<file path="src/rtl/branch_unit.sv">
`default_nettype none
// ============================================================================
// Module   : branch_unit
// Brief    : PC register with two-cycle register-operand branch resolution;
//            link stack (JAL/RET) built only when BRANCH_LINK_STACK_EN is set.
// Revision : 1.0
// ============================================================================
module branch_unit #(
  parameter int PC_W        = 8,
  parameter int DATA_W      = 8,
  parameter int RA_W        = 3,
  parameter int RESET_PC    = 0,
  parameter int STACK_DEPTH = 4
) (
  input  logic              clk,
  input  logic              reset_n,
  input  logic [15:0]       instr,
  input  logic              instr_valid,
  output logic              instr_ready,
  output logic [RA_W-1:0]   rf_raddr1,
  output logic [RA_W-1:0]   rf_raddr2,
  input  logic [DATA_W-1:0] rf_rdata1,
  input  logic [DATA_W-1:0] rf_rdata2,
  output logic [PC_W-1:0]   pc,
  output logic              taken,
  output logic              flush,
  output logic              stack_err
);

  localparam logic [0:0] c_st_run     = 1'b0;
  localparam logic [0:0] c_st_resolve = 1'b1;

  localparam logic [4:0] c_op_bne  = 5'b10011;
  localparam logic [4:0] c_op_be   = 5'b10100;
  localparam logic [4:0] c_op_bner = 5'b10101;
  localparam logic [4:0] c_op_ber  = 5'b10110;
  localparam logic [4:0] c_op_j    = 5'b10111;
  localparam logic [4:0] c_op_jr   = 5'b11000;

  localparam logic [PC_W-1:0] c_reset_pc = PC_W'(RESET_PC);

  logic [0:0]      r_state, w_state_nxt;
  logic [4:0]      r_op;
  logic [PC_W-1:0] r_m;
  logic [RA_W-1:0] r_r1, r_r2;
  logic [PC_W-1:0] r_pc;
  logic            r_taken;

  logic [4:0]      w_op;
  logic [PC_W-1:0] w_m, w_pc_inc;
  logic [RA_W-1:0] w_r1, w_r2;
  logic            w_accept, w_is_branch, w_a_zero;
  logic            w_jump, w_res_taken;
  logic [PC_W-1:0] w_jump_pc, w_res_pc;

  assign w_op     = instr[15:11];
  assign w_m      = PC_W'(instr[7:0]);
  assign w_r1     = instr[8 +: RA_W];
  assign w_r2     = instr[0 +: RA_W];
  assign w_accept = instr_valid && (r_state == c_st_run);
  assign w_pc_inc = r_pc + PC_W'(1);
  assign w_a_zero = (rf_rdata1 == '0);

  assign w_is_branch = (w_op == c_op_bne) || (w_op == c_op_be) || (w_op == c_op_bner) ||
                       (w_op == c_op_ber) || (w_op == c_op_jr);

`ifdef BRANCH_LINK_STACK_EN
  localparam logic [4:0] c_op_jal = 5'b11001;
  localparam logic [4:0] c_op_ret = 5'b11010;
  localparam int c_sp_w  = (STACK_DEPTH > 1) ? $clog2(STACK_DEPTH) : 1;
  localparam int c_cnt_w = $clog2(STACK_DEPTH + 1);
  localparam logic [c_sp_w-1:0]  c_sp_last  = c_sp_w'(STACK_DEPTH - 1);
  localparam logic [c_cnt_w-1:0] c_cnt_full = c_cnt_w'(STACK_DEPTH);

  logic [PC_W-1:0]    r_stack [STACK_DEPTH];
  logic [c_sp_w-1:0]  r_wp, w_wp_inc, w_wp_dec;
  logic [c_cnt_w-1:0] r_cnt;
  logic               r_stack_err, w_push, w_pop, w_empty;
  logic [PC_W-1:0]    w_pop_pc;

  assign w_push   = w_accept && (w_op == c_op_jal);
  assign w_pop    = w_accept && (w_op == c_op_ret);
  assign w_empty  = (r_cnt == '0);
  assign w_wp_inc = (r_wp == c_sp_last) ? '0 : r_wp + c_sp_w'(1);
  assign w_wp_dec = (r_wp == '0) ? c_sp_last : r_wp - c_sp_w'(1);
  assign w_pop_pc = w_empty ? c_reset_pc : r_stack[w_wp_dec];

  always_ff @(posedge clk) begin
    if (w_push) r_stack[r_wp] <= w_pc_inc;
  end

  // Full pushes wrap over the oldest entry; the count saturates at depth.
  always_ff @(posedge clk or negedge reset_n) begin
    if (!reset_n) begin
      r_wp        <= '0;
      r_cnt       <= '0;
      r_stack_err <= 1'b0;
    end else if (w_push) begin
      r_wp <= w_wp_inc;
      if (r_cnt == c_cnt_full) r_stack_err <= 1'b1;
      else                     r_cnt       <= r_cnt + c_cnt_w'(1);
    end else if (w_pop) begin
      if (w_empty) begin
        r_stack_err <= 1'b1;
      end else begin
        r_wp  <= w_wp_dec;
        r_cnt <= r_cnt - c_cnt_w'(1);
      end
    end
  end

  assign stack_err = r_stack_err;
`else
  assign stack_err = 1'b0;
`endif

  // Single-cycle redirects taken straight from RUN.
  always_comb begin
    w_jump    = (w_op == c_op_j);
    w_jump_pc = w_m;
`ifdef BRANCH_LINK_STACK_EN
    if (w_op == c_op_jal) begin
      w_jump = 1'b1;
    end else if (w_op == c_op_ret) begin
      w_jump    = 1'b1;
      w_jump_pc = w_pop_pc;
    end
`endif
  end

  always_comb begin
    w_res_taken = 1'b0;
    w_res_pc    = r_m;
    case (r_op)
      c_op_bne:  w_res_taken = !w_a_zero;
      c_op_be:   w_res_taken = w_a_zero;
      c_op_bner: begin w_res_taken = !w_a_zero; w_res_pc = PC_W'(rf_rdata2); end
      c_op_ber:  begin w_res_taken = w_a_zero;  w_res_pc = PC_W'(rf_rdata2); end
      c_op_jr:   begin w_res_taken = 1'b1;      w_res_pc = PC_W'(rf_rdata1); end
      default:   ;
    endcase
  end

  always_ff @(posedge clk or negedge reset_n) begin
    if (!reset_n) r_state <= c_st_run;
    else          r_state <= w_state_nxt;
  end

  always_comb begin
    w_state_nxt = r_state;
    case (r_state)
      c_st_run:     if (w_accept && w_is_branch) w_state_nxt = c_st_resolve;
      c_st_resolve: w_state_nxt = c_st_run;
      default:      w_state_nxt = c_st_run;
    endcase
  end

  always_comb begin
    instr_ready = (r_state == c_st_run);
    rf_raddr1   = w_r1;
    rf_raddr2   = w_r2;
    if (r_state == c_st_resolve) begin
      rf_raddr1 = r_r1;
      rf_raddr2 = r_r2;
    end
  end

  // pc is frozen during RESOLVE, so w_pc_inc is still the acceptance pc + 1.
  always_ff @(posedge clk or negedge reset_n) begin
    if (!reset_n) begin
      r_pc    <= c_reset_pc;
      r_taken <= 1'b0;
      r_op    <= '0;
      r_m     <= '0;
      r_r1    <= '0;
      r_r2    <= '0;
    end else begin
      r_taken <= 1'b0;
      if (r_state == c_st_resolve) begin
        r_pc    <= w_res_taken ? w_res_pc : w_pc_inc;
        r_taken <= w_res_taken;
      end else if (w_accept) begin
        if (w_jump) begin
          r_pc    <= w_jump_pc;
          r_taken <= 1'b1;
        end else if (w_is_branch) begin
          r_op <= w_op;
          r_m  <= w_m;
          r_r1 <= w_r1;
          r_r2 <= w_r2;
        end else begin
          r_pc <= w_pc_inc;
        end
      end
    end
  end

  assign pc    = r_pc;
  assign taken = r_taken;
  assign flush = r_taken;

endmodule
`default_nettype wire

</file>
<file path="config.mk">
export PLATFORM = ihp-sg13g2
export DESIGN_NAME = branch_unit
export DESIGN_NICKNAME = d
export VERILOG_FILES = /design/src/rtl/branch_unit.sv
export SDC_FILE = /design/constraint.sdc
export NUM_CORES = 1
export LEC_CHECK = 0
export BUFFER_PORTS_ARGS = -buffer_cell sg13g2_buf_2
export CORE_UTILIZATION = 49
export CTS_BUF_LIST = sg13g2_buf_8
export DETAILED_ROUTE_END_ITERATION = 6
export PLACE_DENSITY_LB_ADDON = 0.15
export SLEW_MARGIN = 20
export SYNTH_ARGS = -nofsm -noshare
export SYNTH_HDL_FRONTEND = slang
export SYNTH_SLANG_ARGS = --single-unit
</file>
<file path="constraint.sdc">
create_clock -name clk -period 1.2 [get_ports clk]
set_clock_uncertainty 0.05 [all_clocks]
set_input_delay 0.24 -clock clk [delete_from_list [all_inputs] [get_ports clk]]
set_output_delay 0.24 -clock clk [all_outputs]
set_load 0.02 [all_outputs]
</file>
==> impl_metrics.py, run 1 <==
metrics = {
    "synth": {
        "yosysTopAreaCell": "dfrbpq_1",
        "synthXorXnorAreaFrac_pct": 3.94,
        "yosysWarnings": 1,
        "synth_comb_area_leader": "simple AND/OR/NAND/NOR gates",
        "ys_ff_latch": 26,
        "synth_compound_area_share_pct": 13.2,
        "yosys-top-cells-count": "dfrbpq_1 (26), mux2_1 (24), nand2_1 (17)",
        "ys.flop_type": "dfrbpq_1",
        "synth_nets": 207,
        "ys_seq_area_share_pct": 43.2,
        "synth_top_area_share_pct": 43.2,
        "postSynthCellCount": 172,
        "synth.distinct_cells": 35,
        "netlist_area_um2": 2950,
        "synthMuxAreaShare_pct": 16.1,
        "synth.area.top_cells": "dfrbpq_1 (43%), mux2_1 (15%), nand2_1 (4.2%)",
        "synth_most_common_cell": "dfrbpq_1",
        "yosys.area_share.simple_pct": 17.9,
        "syn-mean-instance-area_um2": 17.1,
    },
    "run": {
        "maxCapViolations": 0,
    },
    "detailed_routing": {
        "metal2_length_um": 3540,
        "route.metal4.wl_um": 222,
        "totalWireLength_um": 6510,
        "viasPerCell": 5.67,
        "drtIter0Drc": 119,
        "metal3_length_um": 2750,
        "wire_per_inst_um": 23.9,
        "vias": 1543,
        "dr.pass1.iters": 5,
        "ant_nets": 0,
        "drc_errors": 0,
    },
    "clocking": {
        "ctsHtreeMaxLevel": 2,
        "ctsLongestPathBuffers": 2,
        "ctsHoldBuffers": 0,
        "clock-root-buffer": "buf_8",
        "numCtsBuffers": 5,
        "clock_sinks": 26,
        "cts_tree": "done",
        "clock_latency_ps": 150,
        "clk_pin_slew_ps": 30,
    },
    "sta": {
        "slew_headroom_pct": 91.3,
        "worst_pin_slew_ps": 219,
        "fanout_violations": 0,
        "hold_violations": 0,
        "rsz0062_at_grt": "yes",
        "slew_viol_final": 0,
        "max_freq_mhz": 825,
        "final-setup-viol-count": 1,
        "min_period_ps": 1210,
        "postLayoutSetupSlackWorst_ps": -12.8,
        "tns_ps": -12.8,
        "fin_crit_sh_pct": 101,
    },
    "placed_design": {
        "dpl_cell_area_um2": 3690,
        "io_buffers": 51,
        "dp_slack_ps": -204,
        "post-dp-hpwl_um": 5490,
        "dp.cells": 260,
        "gp_congestion": 0.544,
    },
    "final_layout": {
        "seqCellArea_um2": 1280,
        "layout.nets": 306,
        "design_area_um2": 3920,
        "syn_to_final_growth_pct": 33.1,
        "antenna_cells": 0,
        "fin_cells": 272,
        "final_layout_size_suffix_gt1_share_pct": 33.8,
        "multiInputGateArea_um2": 1530,
        "fillers": 300,
    },
    "floorplan": {
        "die_w_um": 113,
        "initial_core_util_pct": 50.5,
        "num_rows": 20,
        "nWellTaps": 0,
        "die_h_um": 113,
        "core-area_um2": 5840,
        "fp.dieArea_um2": 12700,
        "io_pins": 53,
    },
    "power": {
        "pwr-share-clk_pct": 16.4,
        "intPower_mw": 2.35,
        "p_seq_share_pct": 51.0,
        "power-per-cell-area_nw_per_um2": 809,
        "switching_share_pct": 26.1,
        "power.leakage_nw": 145,
        "ir_worst_vdd_v": 0.00677,
        "comb_power_share_pct": 32.6,
        "p_switching_uw": 830,
    },
    "global_route": {
        "antenna_found_initial": 0,
        "grt_pass1_vias": 1727,
        "grt_pass1_wl_um": 10500,
        "groute.usage.overall_pct": 7.51,
        "grt_start_max_net_pins": 9,
        "grt.overflow.total": 0,
    },
    "setup_path": {
        "arrival_ps": 1190,
        "critPathMaxFanout": 7,
        "crit_path_start_kind": "flop",
        "criticalPathCategory": "flop to flop",
        "crit_path_end_kind": "flop",
        "cp.required_ps": 1170,
    },
    "min_path": {
        "hold_path_class": "primary input to flop",
    },
    "status": {
        "violations": "setup timing",
        "status": "finished, violations left",
    },
}
## cell families (layout without fill, tap and decap cells)
| kind of cell | count (synthesis) | in the layout |
|---|---|---|
| compound gates | 37 | 37 |
| xor+xnor | 8 | 8 |
| buf+inv | 22 | 122 |
| flops | 26 | 26 |
| mux | 26 | 26 |
| other cells | 1 | 1 |
| simple gates | 52 | 52 |
## path summary, 6_finish.rpt
path	end	cells past startpoint	slack [ps]	startpoint
worst max-delay path	pc[0]	8	-10	r_op[1]
worst min-delay path	r_m[4]	3	220	instr[4]
worst max register to register	pc[0]	8	-10	r_op[1]
worst min register to register	r_r1[1]	1	270	r_r1[1]
max in group asynchronous	r_m[4]	2	500	reset_n
min in group asynchronous	r_m[3]	1	310	reset_n
## per-stage QoR
step	util, %	hold WS [ps]	total power, mW
floorplan	-	231	2.24
global route	67.2	209	3.35
detailed placement	63.2	263	2.62
finish	67.2	220	3.18
CTS	66.9	213	3.19
global placement	63.2	258	2.58
## cell type report
class                   count  area share [%]
tie cells                   1           0.185
inverters                  14            2.03
clock inverters             3           0.416
clock buffers               5            3.01
multi-input cells         123            39.0
flip-flops and latches     26            32.6
repair buffers            100            22.7
## critical path: stages (launching register included)
cell and delay [ps]:
dfrbpq_2 190, buf_1 110, nor4_2 140, buf_4 150, buf_2 100, a22oi_1 90, o21ai_1 60, mux2_1 120
a21o_1 100
## power by group through the flow
stage | registers (mW) | logic, mW | clock network, mW
after floorplan | 1.70 | 0.542 | 0
after global placement | 1.61 | 0.965 | 0
after detailed placement | 1.63 | 0.994 | 0
after CTS | 1.62 | 1.03 | 0.531
after global routing | 1.64 | 1.13 | 0.569
final | 1.62 | 1.03 | 0.522
## flip-flops by register name, indices dropped and copies added, names as in the netlist
signal	cells
flush	1
pc	8
r_m	8
r_state	1
r_r1	3
r_op	5
## layout by cell type (no fill, tap or decap), types with 2 or more instances in the layout
master	instances
nand3_1	2
dfrbpq_2	4
mux2_1	24
nand2_1	16
a21oi_2	3
a221oi_1	5
buf_1	36
dfrbpq_1	22
and4_2	2
or2_1	6
a21oi_1	9
nor3_2	2
buf_2	60
nand2_2	2
and2_1	6
inv_1	15
o21ai_1	10
inv_2	2
a22oi_1	8
nor2_1	2
nor2_2	2
mux2_2	2
xnor2_1	7
nand4_1	2
buf_8	8
a21o_1	2
nor4_2	3
## repair_timing
item | 4_1_cts | 5_1_grt
setup endpoints to repair | 22 | 13
cloned | 0 | 0
setup buffers | 3 | 1
gates resized for setup | 10 | 2
pin swaps | 5 | 5
## per-layer routing
| layer | track usage, % | part of all wire, % | up-vias |
|---|---|---|---|
| Metal1 | - | - | 831 |
| Metal2 | 18.6 | 54 | 675 |
| Metal3 | 11.9 | 42 | 37 |
| Metal4 | 0.382 | 3.4 | 0 |
| Metal5 | 0 | 0 | - |
Note: power is estimated with default switching activity, not from simulation.
==> run 2: changes to the inputs <==
==> constraint.sdc (replaced) <==
create_clock -name clk -period 1.2 [get_ports clk]
set_clock_uncertainty 0.05 [all_clocks]
set_input_delay 0.12 -clock clk [delete_from_list [all_inputs] [get_ports clk]]
set_output_delay 0.12 -clock clk [all_outputs]
set_load 0.02 [all_outputs]
==> impl_metrics.py, run 2 (same netlist as run 1, synthesis figures left out) <==
metrics = {
    "final_layout": {
        "post-route-util_pct": 66.5,
        "fillers": 300,
        "layout_common_cells": "buf_2 (63), buf_1 (32), mux2_1 (24), dfrbpq_1 (22)",
        "syn_to_final_growth_pct": 31.7,
        "final_common_cell": "buf_2",
        "antenna_cells": 0,
        "final_layout_size_suffix_gt1_share_pct": 34.2,
        "design_area_um2": 3880,
        "layout.nets": 303,
    },
    "floorplan": {
        "initial_core_util_pct": 50.5,
        "fp.dieArea_um2": 12700,
        "num_rows": 20,
        "core-area_um2": 5840,
        "die_h_um": 113,
        "die_w_um": 113,
        "nWellTaps": 0,
        "io_pins": 53,
    },
    "global_route": {
        "groute.usage.overall_pct": 7.37,
        "grt_pass1_vias": 1628,
        "grt_start_max_net_pins": 9,
        "grt_pass1_wl_um": 10200,
        "antenna_found_initial": 0,
        "grt.overflow.total": 0,
    },
    "sta": {
        "min_period_ps": 1200,
        "fanout_violations": 0,
        "rsz0062_at_grt": "yes",
        "final-setup-viol-count": 2,
        "postLayoutSetupSlackWorst_ps": -3.59,
        "max_freq_mhz": 831,
        "hold_violations": 0,
        "slew_viol_final": 0,
        "worst_pin_slew_ps": 218,
        "slew_headroom_pct": 91.3,
        "fin_crit_sh_pct": 100,
    },
    "power": {
        "power-per-cell-area_nw_per_um2": 819,
        "ir_worst_vdd_v": 0.0100,
        "power.leakage_nw": 147,
    },
    "clocking": {
        "ctsHoldBuffers": 0,
        "cts_tree": "done",
        "numCtsBuffers": 5,
        "clk_pin_slew_ps": 30,
        "ctsLongestPathBuffers": 2,
        "ctsHtreeMaxLevel": 2,
        "clock-root-buffer": "buf_8",
        "clock_sinks": 26,
        "clock_latency_ps": 140,
    },
    "detailed_routing": {
        "vias": 1548,
        "drtIter0Drc": 107,
        "totalWireLength_um": 6450,
        "viasPerCell": 5.75,
        "route.metal4.wl_um": 203,
        "dr.pass1.iters": 4,
        "metal2_length_um": 3470,
        "wire_per_inst_um": 24.0,
        "drc_errors": 0,
        "metal3_length_um": 2780,
        "ant_nets": 0,
    },
    "setup_path": {
        "r2r-end": "pc[0]",
        "crit_slowest_cell": "dfrbpq_2",
        "crit_path_end_kind": "flop",
        "rr_startpoint": "r_op[2]",
        "crit_path_start_kind": "flop",
        "path_cells": "xor2_1 -> nand4_1 -> mux2_2 -> a21oi_2 -> buf_8 -> mux2_1 -> a21o_1",
        "cp.required_ps": 1180,
        "arrival_ps": 1180,
        "criticalPathCategory": "flop to flop",
        "r2r.worst_path.cells": 7,
        "reg2reg_slack_ps": -4,
        "slowest_delay_ps": 200,
        "critPathMaxFanout": 7,
    },
    "run": {
        "maxCapViolations": 0,
    },
    "min_path": {
        "min_to": "r_m[4]",
        "worstHoldStart": "instr[4]",
        "min_delay_path_depth": 3,
        "hold_path_class": "primary input to flop",
    },
    "placed_design": {
        "dpl_cell_area_um2": 3600,
        "dp_slack_ps": -121,
        "io_buffers": 51,
        "gp_congestion": 0.562,
        "post-dp-hpwl_um": 5260,
    },
    "status": {
        "status": "finished, violations left",
        "violations": "setup timing",
    },
}
==> run 2: what timing repair did <==
| action | in CTS | in global routing |
|---|---|---|
| setup endpoints to repair | 18 | 22 |
| setup buffers | 4 | 8 |
| pin swaps | 3 | 14 |
| gates resized for setup | 1 | 6 |
==> run 2: worst max path at each step <==
stage / start / end / slack [ps] / cells past startpoint
2_1_floorplan: r_op[3] / pc[0] / -8 / 6
3_3_place_gp: instr[11] / r_op[3] / -40 / 7
3_5_place_dp: instr[11] / r_op[3] / -120 / 7
4_1_cts: r_op[3] / pc[3] / 0.9 / 7
5_1_grt: r_op[1] / pc[3] / -100 / 7
6_report: r_op[2] / pc[0] / -4 / 7
==> run 2: layout make-up <==
cell class | count | area [µm²] | area share (%)
inverter | 14 | 78.0 | 2.01
clock inverter | 3 | 16.3 | 0.421
multi-input combinational | 123 | 1530 | 39.4
sequential | 26 | 1280 | 33.0
timing repair buffer | 97 | 851 | 21.9
tie | 1 | 7.26 | 0.187
clock buffer | 5 | 118 | 3.04
==> run 2: power by group <==
| group | switching (mW) | internal, mW |
|---|---|---|
| combinational | 0.515 | 0.518 |
| sequential | 0.118 | 1.51 |
| clock | 0.205 | 0.315 |
| total | 0.839 | 2.34 |
==> run 2: per-layer routing <==
metal   vias to the layer above  global-route usage [%]  share of wire (%)
Metal1                      824                       -                  -
Metal2                      679                    19.0                 54
Metal3                       45                    11.4                 43
Metal4                        0                       0                3.1
Metal5                        -                       0                  0
==> run 2: critical path, delay by kind of cell, from the launching register on <==
kind	cells	cell delay [ps]
DFF	1	200
xor gates and xnor gates	1	130
muxes	2	330
AOI/OAI and AO/OA	2	180
buffers and inverters	1	100
and+or+nand+nor	1	100
==> run 2: per-stage QoR <==
| step | TNS (ps) | std cells | total power, mW | hold WS, ps |
|---|---|---|---|---|
| after floorplan | -7.71 | 172 | 2.24 | 166 |
| after global placement | -351 | 249 | 2.58 | 241 |
| after detailed placement | -1700 | 249 | 2.62 | 245 |
| after CTS | 0 | 261 | 3.16 | 91.4 |
| after global routing | -651 | 269 | 3.37 | 96.8 |
| final | -4.04 | 269 | 3.18 | 96.9 |
==> run 3: changes to the inputs <==
- REMOVE_ABC_BUFFERS: not set -> 1
==> impl_metrics.py, run 3 (same netlist as run 1, synthesis figures left out) <==
metrics = {
    "sta": {
        "rsz0062_at_grt": "yes",
        "min_period_ps": 1200,
        "fanout_violations": 0,
        "final-setup-viol-count": 0,
        "fin_crit_sh_pct": 100,
        "hold_violations": 0,
        "slew_viol_final": 0,
        "tns_ps": 0,
        "timing.hold.ws_ps": 98.0,
        "max_freq_mhz": 833,
        "slew_headroom_pct": 91.3,
        "worst_pin_slew_ps": 219,
    },
    "final_layout": {
        "post-route-util_pct": 65.9,
        "layout_common_cells": "buf_2 (54), buf_1 (31), mux2_1 (24), dfrbpq_1 (23), nand2_1 (17)",
        "final_layout_size_suffix_gt1_share_pct": 32.1,
        "syn_to_final_growth_pct": 30.5,
        "design_area_um2": 3850,
        "final_common_cell": "buf_2",
        "antenna_cells": 0,
        "layout.nets": 297,
        "fin_cells": 262,
    },
    "min_path": {
        "min_delay_path_depth": 3,
        "hold_path_class": "primary input to flop",
    },
    "setup_path": {
        "critPathMaxFanout": 7,
        "crit_path_end_kind": "flop",
        "crit_path_start_kind": "flop",
        "arrival_ps": 1160,
        "cp.required_ps": 1160,
        "r2r.worst_path.cells": 7,
        "criticalPathCategory": "flop to flop",
    },
    "placed_design": {
        "dpl_cell_area_um2": 3650,
        "post-dp-hpwl_um": 5560,
        "gp_congestion": 0.529,
        "dp.cells": 252,
        "io_buffers": 51,
    },
    "floorplan": {
        "num_rows": 20,
        "die_h_um": 113,
        "io_pins": 53,
        "initial_core_util_pct": 50.5,
        "nWellTaps": 0,
        "die_w_um": 113,
        "fp.dieArea_um2": 12700,
        "core-area_um2": 5840,
    },
    "clocking": {
        "ctsHtreeMaxLevel": 2,
        "cts_tree": "done",
        "ctsHoldBuffers": 0,
        "clk_pin_slew_ps": 30,
        "clock_sinks": 26,
        "clock_latency_ps": 150,
        "clock-root-buffer": "buf_8",
        "numCtsBuffers": 5,
        "ctsLongestPathBuffers": 2,
    },
    "detailed_routing": {
        "vias": 1566,
        "wire_per_inst_um": 25.7,
        "dr.pass1.iters": 4,
        "drtIter0Drc": 88,
        "totalWireLength_um": 6730,
        "viasPerCell": 5.98,
        "drc_errors": 0,
        "ant_nets": 0,
    },
    "run": {
        "maxCapViolations": 0,
    },
    "status": {
        "status": "finished, final reports clean",
    },
    "global_route": {
        "grt_pass1_vias": 1635,
        "groute.usage.overall_pct": 7.55,
        "grt.overflow.total": 0,
        "grt_start_max_net_pins": 9,
        "grt_pass1_wl_um": 10400,
        "antenna_found_initial": 0,
    },
    "power": {
        "power.leakage_nw": 148,
        "ir_worst_vdd_v": 0.00930,
        "power-per-cell-area_nw_per_um2": 824,
    },
}
run 3: cell count changes in the layout (fill, tap and decap cells not counted), sizes merged:
cell  before  now
buf      102   96
inv       17   16
run 3: repair_timing:
item,in CTS,in global routing
resized for setup,4,5
endpoints found under the setup margin,9,8
pin swaps,5,17
setup buffers,3,0
run 3: path summary, 6_finish.rpt:
kind                       slack, ps      to      from
max reg2reg                      0.1   pc[7]   r_op[3]
max                              0.1   pc[7]   r_op[3]
max in group asynchronous        680   pc[4]   reset_n
min reg2reg                      270  r_m[4]    r_m[4]
min in group asynchronous        170  r_m[1]   reset_n
min                              100  r_m[0]  instr[0]
run 3: layout make-up:
cell class / count / area, µm²
clock buffers: 5 / 118
fillers: 309 / 1990
flip-flops and latches: 26 / 1280
tie cells: 1 / 7.26
repair buffers: 91 / 838
inverters: 14 / 79.8
clock inverters: 2 / 10.9
multi-input cells: 123 / 1520
run 3: where the power goes:
group	switching (mW)	internal, mW
combinational	0.500	0.516
clock	0.216	0.313
sequential	0.122	1.51
total	0.838	2.33
run 3: per-stage QoR:
stage / setup slack (ps) / power, mW
2_1_floorplan: -623 / 2.23
4_1_cts: 0.529 / 3.17
6_report: 0.136 / 3.17
3_3_place_gp: -36.0 / 2.57
3_5_place_dp: -105 / 2.61
5_1_grt: -79.6 / 3.33
run 3: critical path: stages, from the launching register on:
cell	delay, ps
dfrbpq_2	200
nand3b_1	130
or2_1	120
mux2_2	140
a21oi_2	80
buf_8	100
mux2_1	160
a22oi_1	80
run 3: per-layer routing:
metal / GRT usage [%] / wire [µm]
Metal2: 20.2 / 3780
Metal3: 11.2 / 2740
Metal4: 0 / 215
Metal5: 0 / 0
